--- src/rtl/bus_arbiter_if.sv ---
// ---------------------------------------------------------------------------
// bus_arbiter_if
//   One BUS-style request/grant port: request with write strobe, address and
//   write data going one way, grant and read data coming back.
//   master : the side that issues requests (drives req/wr/addr/dout)
//   slave  : the side that answers requests (drives grant/din)
// ---------------------------------------------------------------------------
interface bus_arbiter_if;
  logic        req;
  logic        wr;
  logic [15:0] addr;
  logic [63:0] dout;
  logic        grant;
  logic [63:0] din;

  modport master (
    output req, wr, addr, dout,
    input  grant, din
  );

  modport slave (
    input  req, wr, addr, dout,
    output grant, din
  );
endinterface

--- src/rtl/bus_arbiter.sv ---
// ---------------------------------------------------------------------------
// bus_arbiter
//   Two-master arbiter in front of the system BUS master port. M0 (core) and
//   M1 (DMA/loader) each get a private BUS-style port; exactly one of them
//   owns the real bus at a time. Contention is resolved round-robin, and an
//   optional hold limit preempts an owner that keeps the bus while the other
//   master is waiting. Every change of owner passes through a one-cycle
//   release state so the BUS sees req low before the next owner appears.
//
// Parameters
//   MAX_HOLD  cycles an owner may keep the bus while the other requests
//             (0 = unlimited)
//   CNT_W     hold counter width, 2**CNT_W > MAX_HOLD
//
// Ports
//   clk    in   system clock, all state on rising edge
//   reset  in   asynchronous active-high reset
//   m0     slave modport, master M0 private port
//   m1     slave modport, master M1 private port
//   bus    master modport, towards the system BUS
// ---------------------------------------------------------------------------
module bus_arbiter #(
  parameter int MAX_HOLD = 16,
  parameter int CNT_W    = 5
) (
  input  logic          clk,
  input  logic          reset,
  bus_arbiter_if.slave  m0,
  bus_arbiter_if.slave  m1,
  bus_arbiter_if.master bus
);

  localparam logic [1:0] S_IDLE = 2'd0;
  localparam logic [1:0] S_OWN0 = 2'd1;
  localparam logic [1:0] S_OWN1 = 2'd2;
  localparam logic [1:0] S_REL  = 2'd3;

  // Counter value at which a contended owner is released.
  localparam logic [CNT_W-1:0] HOLD_LAST = CNT_W'((MAX_HOLD == 0) ? 0 : MAX_HOLD - 1);
  localparam bit               HOLD_EN   = (MAX_HOLD != 0);

  logic [1:0]       state;
  logic [1:0]       state_nxt;
  logic             last;
  logic             last_nxt;
  logic [CNT_W-1:0] hold_cnt;
  logic [CNT_W-1:0] hold_cnt_nxt;
  logic             own_req;
  logic             other_req;

  always_comb begin
    state_nxt    = state;
    last_nxt     = last;
    hold_cnt_nxt = hold_cnt;
    own_req      = (state == S_OWN1) ? m1.req : m0.req;
    other_req    = (state == S_OWN1) ? m0.req : m1.req;

    case (state)
      S_IDLE: begin
        // M0 wins when alone, or on contention when M1 was served last.
        if (m0.req && (!m1.req || last)) begin
          state_nxt    = S_OWN0;
          last_nxt     = 1'b0;
          hold_cnt_nxt = '0;
        end else if (m1.req) begin
          state_nxt    = S_OWN1;
          last_nxt     = 1'b1;
          hold_cnt_nxt = '0;
        end
      end

      S_OWN0, S_OWN1: begin
        // Request drop takes priority, so a drop coinciding with hold
        // expiry still produces a single release.
        if (!own_req) begin
          state_nxt = S_REL;
        end else if (other_req) begin
          if (HOLD_EN && (hold_cnt == HOLD_LAST)) begin
            state_nxt = S_REL;
          end else if (HOLD_EN) begin
            hold_cnt_nxt = hold_cnt + 1'b1;
          end
        end else begin
          hold_cnt_nxt = '0;
        end
      end

      S_REL: begin
        state_nxt = S_IDLE;
      end

      default: begin
        state_nxt = S_IDLE;
      end
    endcase
  end

  always_ff @(posedge clk or posedge reset) begin
    if (reset) begin
      state    <= S_IDLE;
      last     <= 1'b1;
      hold_cnt <= '0;
    end else begin
      state    <= state_nxt;
      last     <= last_nxt;
      hold_cnt <= hold_cnt_nxt;
    end
  end

  // Output mux is purely combinational from state, so an asynchronous
  // reset drops bus_req and both grants immediately.
  always_comb begin
    bus.req  = 1'b0;
    bus.wr   = 1'b0;
    bus.addr = '0;
    bus.dout = '0;
    m0.grant = 1'b0;
    m0.din   = '0;
    m1.grant = 1'b0;
    m1.din   = '0;

    case (state)
      S_OWN0: begin
        bus.req  = m0.req;
        bus.wr   = m0.wr;
        bus.addr = m0.addr;
        bus.dout = m0.dout;
        m0.grant = bus.grant;
        m0.din   = bus.din;
      end
      S_OWN1: begin
        bus.req  = m1.req;
        bus.wr   = m1.wr;
        bus.addr = m1.addr;
        bus.dout = m1.dout;
        m1.grant = bus.grant;
        m1.din   = bus.din;
      end
      default: begin
      end
    endcase
  end

endmodule
--- src/flat_wrapper.sv ---
// flat-port wrapper written by rule: the top's interface ports become plain ports
module bus_arbiter_flat 
#(
  parameter int MAX_HOLD = 16,
  parameter int CNT_W    = 5
)
  (clk, reset, m0_req, m0_wr, m0_addr, m0_dout, m0_grant, m0_din, m1_req, m1_wr, m1_addr, m1_dout, m1_grant, m1_din, bus_req, bus_wr, bus_addr, bus_dout, bus_grant, bus_din);
  bus_arbiter_if m0_i ();
  bus_arbiter_if m1_i ();
  bus_arbiter_if bus_i ();
  input  logic clk;
  input  logic reset;
  input wire logic [$bits(m0_i.req)-1:0] m0_req;
  input wire logic [$bits(m0_i.wr)-1:0] m0_wr;
  input wire logic [$bits(m0_i.addr)-1:0] m0_addr;
  input wire logic [$bits(m0_i.dout)-1:0] m0_dout;
  output wire logic [$bits(m0_i.grant)-1:0] m0_grant;
  output wire logic [$bits(m0_i.din)-1:0] m0_din;
  input wire logic [$bits(m1_i.req)-1:0] m1_req;
  input wire logic [$bits(m1_i.wr)-1:0] m1_wr;
  input wire logic [$bits(m1_i.addr)-1:0] m1_addr;
  input wire logic [$bits(m1_i.dout)-1:0] m1_dout;
  output wire logic [$bits(m1_i.grant)-1:0] m1_grant;
  output wire logic [$bits(m1_i.din)-1:0] m1_din;
  output wire logic [$bits(bus_i.req)-1:0] bus_req;
  output wire logic [$bits(bus_i.wr)-1:0] bus_wr;
  output wire logic [$bits(bus_i.addr)-1:0] bus_addr;
  output wire logic [$bits(bus_i.dout)-1:0] bus_dout;
  input wire logic [$bits(bus_i.grant)-1:0] bus_grant;
  input wire logic [$bits(bus_i.din)-1:0] bus_din;
  assign m0_i.req = m0_req;
  assign m0_i.wr = m0_wr;
  assign m0_i.addr = m0_addr;
  assign m0_i.dout = m0_dout;
  assign m0_grant = m0_i.grant;
  assign m0_din = m0_i.din;
  assign m1_i.req = m1_req;
  assign m1_i.wr = m1_wr;
  assign m1_i.addr = m1_addr;
  assign m1_i.dout = m1_dout;
  assign m1_grant = m1_i.grant;
  assign m1_din = m1_i.din;
  assign bus_req = bus_i.req;
  assign bus_wr = bus_i.wr;
  assign bus_addr = bus_i.addr;
  assign bus_dout = bus_i.dout;
  assign bus_i.grant = bus_grant;
  assign bus_i.din = bus_din;
  bus_arbiter #(.MAX_HOLD(MAX_HOLD), .CNT_W(CNT_W)) u_core (.clk(clk), .reset(reset), .m0(m0_i), .m1(m1_i), .bus(bus_i));
endmodule
--- config.mk ---
export PLATFORM = asap7
export DESIGN_NAME = bus_arbiter_flat
export DESIGN_NICKNAME = d
export VERILOG_FILES = /design/src/rtl/bus_arbiter_if.sv /design/src/rtl/bus_arbiter.sv /design/src/flat_wrapper.sv
export SDC_FILE = /design/constraint.sdc
export NUM_CORES = 1
export LEC_CHECK = 0
export BUFFER_PORTS_ARGS = -buffer_cell BUFx3_ASAP7_75t_R
export CORE_AREA = 1.2 1.2 14.1 14.3
export CORNER = BC
export CTS_CLUSTER_DIAMETER = 5
export DETAILED_ROUTE_END_ITERATION = 16
export DIE_AREA = 0 0 15.3 15.5
export GPL_ROUTABILITY_DRIVEN = 0
export SYNTH_ARGS = -nofsm -noshare
export SYNTH_HDL_FRONTEND = slang
export SYNTH_SLANG_ARGS = --single-unit
--- constraint.sdc ---
# times in ps, capacitances in fF
create_clock -name clk -period 280 [get_ports clk]
set_clock_uncertainty 10 [all_clocks]
set_input_delay 42 -clock clk [delete_from_list [all_inputs] [get_ports clk]]
set_output_delay 42 -clock clk [all_outputs]
set_load 3 [all_outputs]
==> flow_metrics.tcl, run 1 <==
set metrics [dict create \
    status "completed" \
    power.share.combinational_pct 94.9 \
    design.core.area_um2 163.1 \
    syn-mean-instance-area_um2 0.1046 \
    critPathBufInv 3 \
    finalInstanceArea_um2 74.24 \
    maxCapViolations 0 \
    antenna_left 0 \
    h-tree-depth 1 \
    rows 47 \
    slew_headroom_pct 60.35 \
    initial_core_util_pct 21.11 \
    dp_hpwl_mm 2.057 \
    post_cts_resized 0 \
    clkPwrFrac_pct 2.0 \
    vdd_drop_max_mv 9.566 \
    yosys.area_share.simple_pct 39.90 \
    fin_ws_ps 21.91 \
    clock-sinks 8 \
    m2_length_um 666 \
    clkTransAtPathRegs_ps 10 \
    post_drt_wl_per_cell_um 2.839 \
    die_area_um2 237.2 \
    cts.hold.buffers_added 0 \
    synth-xor-area-share_pct 0 \
    grt_usage_pct 11.19 \
    ys_warn_count 1 \
    critPathKind "reg -> out" \
    final_cell_mix "BUFx3 (450), AND3x1 (133), AO22x1 (85), DFFASRHQNx1 (8), TIEHIx1 (8)" \
    fin_crit_ps 258.1 \
    fp.dieH_um 15.50 \
    hold_class "in -> async" \
    worst_path_max_delay_cell "DFFASRHQNx1" \
    path_cells "INVx2 > BUFx6f > AO22x1 > BUFx3" \
    hold_viol_final 0 \
    cts_buffer_depth 2 \
    slowest_delay_ps 50 \
    ff2ff_setup_slack_ps 53 \
    viasPerCell 6.858 \
    seq_power_share_pct 3.2 \
    r2r.worst_path.cells 5 \
    synth_comb_area_leader "simple AND/OR/NAND/NOR gates" \
    m4WireLength_um 418 \
    grt_setup_unrepaired "false" \
    numCtsBuffers 3 \
    cp_top_family "flip-flops" \
    worstSkewPairLatency_ps 35 \
    tightestPinTransition_ps 126.9 \
    startpoint_type "flop" \
    grt_pass1_vias 5309 \
    cp.arrival_ps 206 \
    final-setup-viol-count 0 \
    numPortBuffers 442 \
    finalCritPeriodShare_pct 92.18 \
    power_density_mw_per_mm2 28150 \
    cp-end-kind "primary output" \
    grt_pass1_wl_mm 3.320 \
    drc 0 \
    swShare_pct 51.53 \
    cts-root-buf "BUFx4" \
    m3_length_um 959 \
    power.internal_mw 1.013 \
    routed.top_layer "M5" \
    yosysSeqAreaShare_pct 8.810 \
    fillers 842 \
    maxSlewViolCount 0 \
    cp_max_fo 69 \
    required_ps 228 \
    total_power_mw 2.090 \
    fin_tns_setup_ps 0 \
    p_sw_mw 1.077 \
    syn_to_final_growth_pct 115.7 \
    netlist_instances 329 \
    max_freq_ghz 3.875 \
    worst_r2r_endpoint "u_core.hold_cnt[1]$_DFFE_PP0P_" \
    dr.pass1.iters 4 \
    grt_max_degree 70 \
    layout_commonest_cell "BUFx3" \
    ys_seq_elements 8 \
    synth_fa_ha_area_share_pct 0 \
    layout-drive-gt1-share_pct 64.56 \
    dieWidth_um 15.30 \
    drt_iter0_drc 189 \
    vias 5754 \
    reg2reg_from "u_core.state[0]$_DFFE_PP0P_" \
    p_leak_nw 49.59 \
    dp_slack_ps 67.78 \
    cts_setup_buffers 0 \
    cts_tree "built" \
    synth-compound-area-share_pct 39.81 \
    synth_area_um2 34.42 \
    antenna_cells 0 \
    finalWirelength_mm 2.382 \
    place_area_um2 73.94 \
    ys_types 23 \
    fin_nets 978 \
    io_pins 443 \
    overflow 0 \
]
worst max path at each step:
stage                                      startpoint            to  slack [ps]  depth (start not counted)
final                     u_core.state[0]$_DFFE_PP0P_       bus_req          22                          4
after CTS                 u_core.state[1]$_DFFE_PP0P_  bus_dout[33]          30                          5
after global placement    u_core.state[1]$_DFFE_PP0P_  bus_dout[33]          70                          5
after global routing      u_core.state[1]$_DFFE_PP0P_  bus_dout[33]          19                          5
after floorplan           u_core.state[1]$_DFFE_PP0P_    m0_din[43]          77                          4
after detailed placement  u_core.state[1]$_DFFE_PP0P_  bus_dout[59]          68                          5
cells in the mapped netlist (all sizes together):
| cell type | count | area, um^2 |
|---|---|---|
| AND2 | 7 | 0.6124 |
| OR4 | 2 | 0.2187 |
| INV | 9 | 0.3937 |
| NOR2 | 4 | 0.3499 |
| OA31 | 1 | 0.2187 |
| OA22 | 1 | 0.1458 |
| OAI21 | 3 | 0.3499 |
| BUF | 48 | 3.514 |
| OA21 | 6 | 0.6124 |
| AO21 | 5 | 0.4374 |
| OR3 | 1 | 0.08748 |
| OR2 | 2 | 0.1750 |
| NAND2 | 4 | 0.3499 |
| TIEHI | 1 | 0.04374 |
| DFFASRHQN | 8 | 3.033 |
| AO221 | 2 | 0.3208 |
| AO22 | 85 | 11.15 |
| AOI21 | 2 | 0.2333 |
| OA211 | 2 | 0.2333 |
| AND3 | 133 | 11.63 |
| AND4 | 3 | 0.3062 |
through the flow:
step           utilization [%]  hold slack [ps]  instances
3_5_place_dp             45.33            43.27        836
2_1_floorplan                -            29.22        336
3_3_place_gp             45.33            43.09        836
6_report                 45.52            7.099        839
4_1_cts                  45.52            7.739        839
5_1_grt                  45.52            7.264        839
worst reg2reg max path: stages (launching register included):
cell and delay [ps]:
DFFASRHQNx1 50, INVx2 11, BUFx6f 20, AND3x1 77, OA22x2 24, AO221x2 21
cell families (layout without fill, tap and decap cells):
| kind of cell | after synthesis | after routing |
|---|---|---|
| flops | 8 | 8 |
| buf+inv | 57 | 466 |
| other cells | 1 | 8 |
| simple gates | 156 | 156 |
| compound gates | 107 | 107 |
layout make-up:
cell class                      instances  area (um^2)  area share (%)
Tap cell                               94        2.741           3.692
Multi-Input combinational cell        263        27.44           36.96
Clock buffer                            3       0.3062          0.4124
Sequential cell                         8        3.033           4.085
Tie cell                                8       0.3499          0.4713
Timing Repair Buffer                  454        39.95           53.81
Inverter                                9       0.4228          0.5695
metal layers:
| metal | up-vias | track usage, % |
|---|---|---|
| M1 | 2097 | - |
| M2 | 2726 | 19.64 |
| M3 | 647 | 19.72 |
| M4 | 284 | 7.688 |
| M5 | 0 | 8.745 |
| M6 | 0 | 0 |
| M7 | - | 0 |
registers in the layout, indices dropped and copies added (netlist names):
name and count:
u_core.hold_cnt 5, u_core.last 1, u_core.state 2
power by group through the flow:
| stage | combinational, mW | clock [mW] | sequential (mW) |
|---|---|---|---|
| global route | 2.05 | 0.0432 | 0.0675 |
| CTS | 1.99 | 0.0412 | 0.0664 |
| finish | 1.98 | 0.0408 | 0.0662 |
| floorplan | 1.19 | 0 | 0.0639 |
| global placement | 1.98 | 0 | 0.0665 |
| detailed placement | 1.99 | 0 | 0.0671 |
Power figures use the tool's default switching activity.
==> run 2, diff against run 1 <==
- CTS_CLUSTER_DIAMETER: 5 -> unset
- PLACE_DENSITY_LB_ADDON: unset -> 0.25
- SLEW_MARGIN: unset -> 20
==> flow_metrics.tcl, run 2 (synthesis gave the netlist of run 1 again) <==
set metrics [dict create \
    multi_input_area_um2 27.44 \
    dr.pass1.iters 4 \
    antenna_left 0 \
    m2_length_um 678 \
    design.core.area_um2 163.1 \
    dp_hpwl_mm 1.995 \
    post_drt_wl_per_cell_um 2.761 \
    cts-root-buf "BUFx4" \
    cp_max_fo 69 \
    final-setup-viol-count 0 \
    grt_max_degree 70 \
    worstSkewPairLatency_ps 35 \
    hold_class "in -> async" \
    grt_usage_pct 10.80 \
    startpoint_type "flop" \
    cp-end-kind "primary output" \
    die_area_um2 237.2 \
    top_register "u_core.hold_cnt" \
    fin_nets 976 \
    seqCellArea_um2 3.033 \
    io_pins 443 \
    power_density_mw_per_mm2 28250 \
    initial_core_util_pct 21.11 \
    cts_setup_buffers 0 \
    rows 47 \
    largestRegisters "u_core.hold_cnt: 5 flops, u_core.state: 2 flops, u_core.last: 1 flops" \
    grt_setup_unrepaired "false" \
    numPortBuffers 442 \
    drt_iter0_drc 126 \
    cts_tree "built" \
    clkTransAtPathRegs_ps 10 \
    fin_tns_setup_ps 0 \
    drc 0 \
    overflow 0 \
    grt_pass1_vias 5244 \
    layout_commonest_cell "BUFx3" \
    max_freq_ghz 3.650 \
    maxCapViolations 0 \
    fp.dieH_um 15.50 \
    m3_length_um 955 \
    grt_pass1_wl_mm 3.215 \
    vdd_drop_max_mv 7.009 \
    hold_viol_final 0 \
    h-tree-depth 1 \
    fin_crit_ps 274.0 \
    largest_reg_flops 5 \
    finalWirelength_mm 2.311 \
    maxSlewViolCount 0 \
    finalCritPeriodShare_pct 97.86 \
    viasPerCell 6.786 \
    vias 5680 \
    syn_to_final_growth_pct 115.2 \
    cts.hold.buffers_added 0 \
    slew_headroom_pct 55.41 \
    final_cell_mix "BUFx3 (447), AND3x1 (133), AO22x1 (85), DFFASRHQNx1 (8), TIEHIx1 (8)" \
    utilization_pct 45.42 \
    tightestPinTransition_ps 142.7 \
    post_cts_resized 0 \
    numCtsBuffers 3 \
    m4WireLength_um 373 \
    required_ps 228 \
    clock-sinks 8 \
    fillers 816 \
    critPathKind "reg -> out" \
    p_leak_nw 49.48 \
    status "completed" \
    dieWidth_um 15.30 \
    cts_buffer_depth 2 \
    cp.arrival_ps 222 \
    antenna_cells 0 \
    layout-drive-gt1-share_pct 64.47 \
]
## run 2: final cells by class
type	count	area share [%]
clock buffers	3	0.4133
well taps	94	3.700
inverters	9	0.5708
repair buffers	452	53.71
flip-flops and latches	8	4.094
multi-input cells	263	37.04
tie cells	8	0.4723
## run 2: where the power goes
group          internal (mW)  switching (mW)
Clock                 0.0255          0.0146
Combinational          0.933            1.05
Sequential            0.0505          0.0157
## run 2: worst paths after layout
check | startpoint | to | slack (ps) | cells past startpoint
min in group clk | m1_req | u_core.state[1]$_DFFE_PP0P_ | 29 | 4
setup reg to reg | u_core.state[1]$_DFFE_PP0P_ | u_core.hold_cnt[1]$_DFFE_PP0P_ | 60 | 5
setup / recovery | u_core.state[0]$_DFFE_PP0P_ | m0_din[14] | 6 | 4
hold reg to reg | u_core.last$_DFFE_PP1P_ | u_core.last$_DFFE_PP1P_ | 46 | 1
hold / removal | reset | u_core.hold_cnt[0]$_DFFE_PP0P_ | 7 | 2
max in group asynchronous | reset | u_core.last$_DFFE_PP1P_ | 224 | 2
## run 2: worst max-delay path, cell delays in order, from the launching register on
cell	delay, ps
DFFASRHQNx1	50
INVx2	9
BUFx4	42
AND3x1	34
BUFx3	16
## run 2: stage by stage
| step | setup slack [ps] | std cells | hold slack, ps | total power, mW | area (um^2) |
|---|---|---|---|---|---|
| 3_3_place_gp | 57.59 | 834 | 43.05 | 2.048 | 73.76 |
| 3_5_place_dp | 55.72 | 834 | 42.98 | 2.057 | 73.76 |
| 6_report | 5.992 | 837 | 7.054 | 2.093 | 74.08 |
| 5_1_grt | 5.652 | 837 | 8.592 | 2.166 | 74.08 |
| 4_1_cts | 17.89 | 837 | 7.476 | 2.099 | 74.07 |
| 2_1_floorplan | 76.86 | 336 | 29.22 | 1.255 | 34.73 |
## run 2: metal layers
metal  vias to the layer above  GRT usage [%]  part of all wire (%)
M1                        2093              -                     -
M2                        2695          19.39                    29
M3                         601          19.92                    41
M4                         291          6.696                    16
M5                           0          7.484                    13
M6                           0              0                     0
M7                           -              0                     0
==> run 3, diff against run 2 <==
- BUFFER_PORTS_ARGS: -buffer_cell BUFx3_ASAP7_75t_R -> -buffer_cell BUFx2_ASAP7_75t_R
==> flow_metrics.tcl, run 3 (synthesis gave the netlist of run 1 again) <==
set metrics [dict create \
    design.core.area_um2 163.1 \
    crit_start "u_core.state[1]$_DFFE_PP0P_" \
    cp_max_fo 68 \
    clock-sinks 8 \
    h-tree-depth 1 \
    cp_top_family "buffers and inverters" \
    finalCritPeriodShare_pct 95.37 \
    syn_to_final_growth_pct 96.70 \
    critPathBufInv 3 \
    worstSkewPairLatency_ps 35 \
    drt_iter0_drc 128 \
    slowest_delay_ps 50 \
    layout-drive-gt1-share_pct 64.52 \
    die_area_um2 237.2 \
    drc 0 \
    fin_nets 977 \
    maxCapViolations 0 \
    power_density_mw_per_mm2 27870 \
    io_pins 443 \
    r2r.worst_path.cells 5 \
    cp-end-kind "primary output" \
    post_cts_resized 0 \
    rows 47 \
    finalWirelength_mm 2.223 \
    dr.pass1.iters 3 \
    cts.hold.buffers_added 0 \
    post-place-cells 835 \
    final_cell_mix "BUFx2 (442), AND3x1 (133), AO22x1 (85), DFFASRHQNx1 (8), TIEHIx1 (8)" \
    hold_class "in -> async" \
    fillers 868 \
    p_leak_nw 39.07 \
    grt_setup_unrepaired "false" \
    holdWs_ps 7.292 \
    critPathKind "reg -> out" \
    vias 5636 \
    post_drt_wl_per_cell_um 2.653 \
    grt_pass1_wl_mm 3.095 \
    grt_max_degree 70 \
    overflow 0 \
    dp_slack_ps 57.55 \
    startpoint_type "flop" \
    fp.dieH_um 15.50 \
    fin_crit_ps 267.0 \
    fin_ws_ps 12.95 \
    required_ps 228 \
    final-setup-viol-count 0 \
    max_freq_ghz 3.745 \
    grt_pass1_vias 5274 \
    vdd_drop_max_mv 5.279 \
    clkTransAtPathRegs_ps 10 \
    layout_commonest_cell "BUFx2" \
    path_cells "INVx2 > BUFx3 > AND3x1 > BUFx2" \
    dp_hpwl_mm 1.943 \
    tightestPinTransition_ps 142.2 \
    antenna_cells 0 \
    cts_buffer_depth 2 \
    grt_usage_pct 10.32 \
    seqCellArea_um2 3.033 \
    multi_input_area_um2 27.44 \
    largest_reg_flops 5 \
    hold_viol_final 0 \
    ff2ff_setup_slack_ps 69 \
    final_cells 838 \
    maxSlewViolCount 0 \
    cts-root-buf "BUFx4" \
    initial_core_util_pct 21.11 \
    numCtsBuffers 3 \
    cp.arrival_ps 215 \
    cts_setup_buffers 0 \
    worst_r2r_endpoint "u_core.hold_cnt[1]$_DFFE_PP0P_" \
    worst_path_max_delay_cell "DFFASRHQNx1" \
    top_register "u_core.hold_cnt" \
    cp.depth 4 \
    slew_headroom_pct 55.55 \
    numPortBuffers 442 \
    fin_tns_setup_ps 0 \
    cts_tree "built" \
    status "completed" \
    utilization_pct 41.52 \
    largestRegisters "u_core.hold_cnt: 5 flops, u_core.state: 2 flops, u_core.last: 1 flops" \
    dieWidth_um 15.30 \
    viasPerCell 6.726 \
    reg2reg_from "u_core.state[1]$_DFFE_PP0P_" \
    antenna_left 0 \
    worstSetupEndpoint "m1_din[5]" \
]
## run 3: worst min-delay path by stage
| stage | start | endpoint | cells past startpoint |
|---|---|---|---|
| 2_1_floorplan | reset | u_core.hold_cnt[0]$_DFFE_PP0P_ | 1 |
| 3_3_place_gp | reset | u_core.hold_cnt[0]$_DFFE_PP0P_ | 2 |
| 3_5_place_dp | reset | u_core.hold_cnt[0]$_DFFE_PP0P_ | 2 |
| 4_1_cts | reset | u_core.hold_cnt[0]$_DFFE_PP0P_ | 2 |
| 5_1_grt | reset | u_core.hold_cnt[0]$_DFFE_PP0P_ | 2 |
| 6_report | reset | u_core.hold_cnt[0]$_DFFE_PP0P_ | 2 |
## run 3: area by class of cell
class	instances	share of cell area [%]
tap	94	4.048
clock buffer	3	0.4522
sequential	8	4.479
timing repair buffer	453	49.35
inverter	9	0.6245
multi-input combinational	263	40.53
tie	8	0.5168
## run 3: power breakdown
part           total (mW)  switching, mW  leakage [nW]  internal (mW)
logic                1.78           1.03          38.0          0.755
clock network      0.0403         0.0148         0.228         0.0255
registers          0.0664         0.0159         0.856         0.0505
total                1.89           1.06          39.1          0.831
## run 3: through the flow
stage	area, um^2	power, mW
after floorplan	34.73	1.255
after global placement	67.40	1.844
after detailed placement	67.40	1.851
after CTS	67.71	1.895
after global routing	67.71	1.958
final	67.71	1.887
## run 3: routing by layer
layer  wire length, um  track usage, %  vias to the layer above  part of all wire (%)
M7                   0               0                        -                     0
M6                   0               0                        0                     0
M5                 295           7.433                        0                    13
M4                 374           6.561                      284                    17
M3                 936           19.23                      587                    42
M2                 617           17.91                     2670                    28
M1                   -               -                     2095                     -
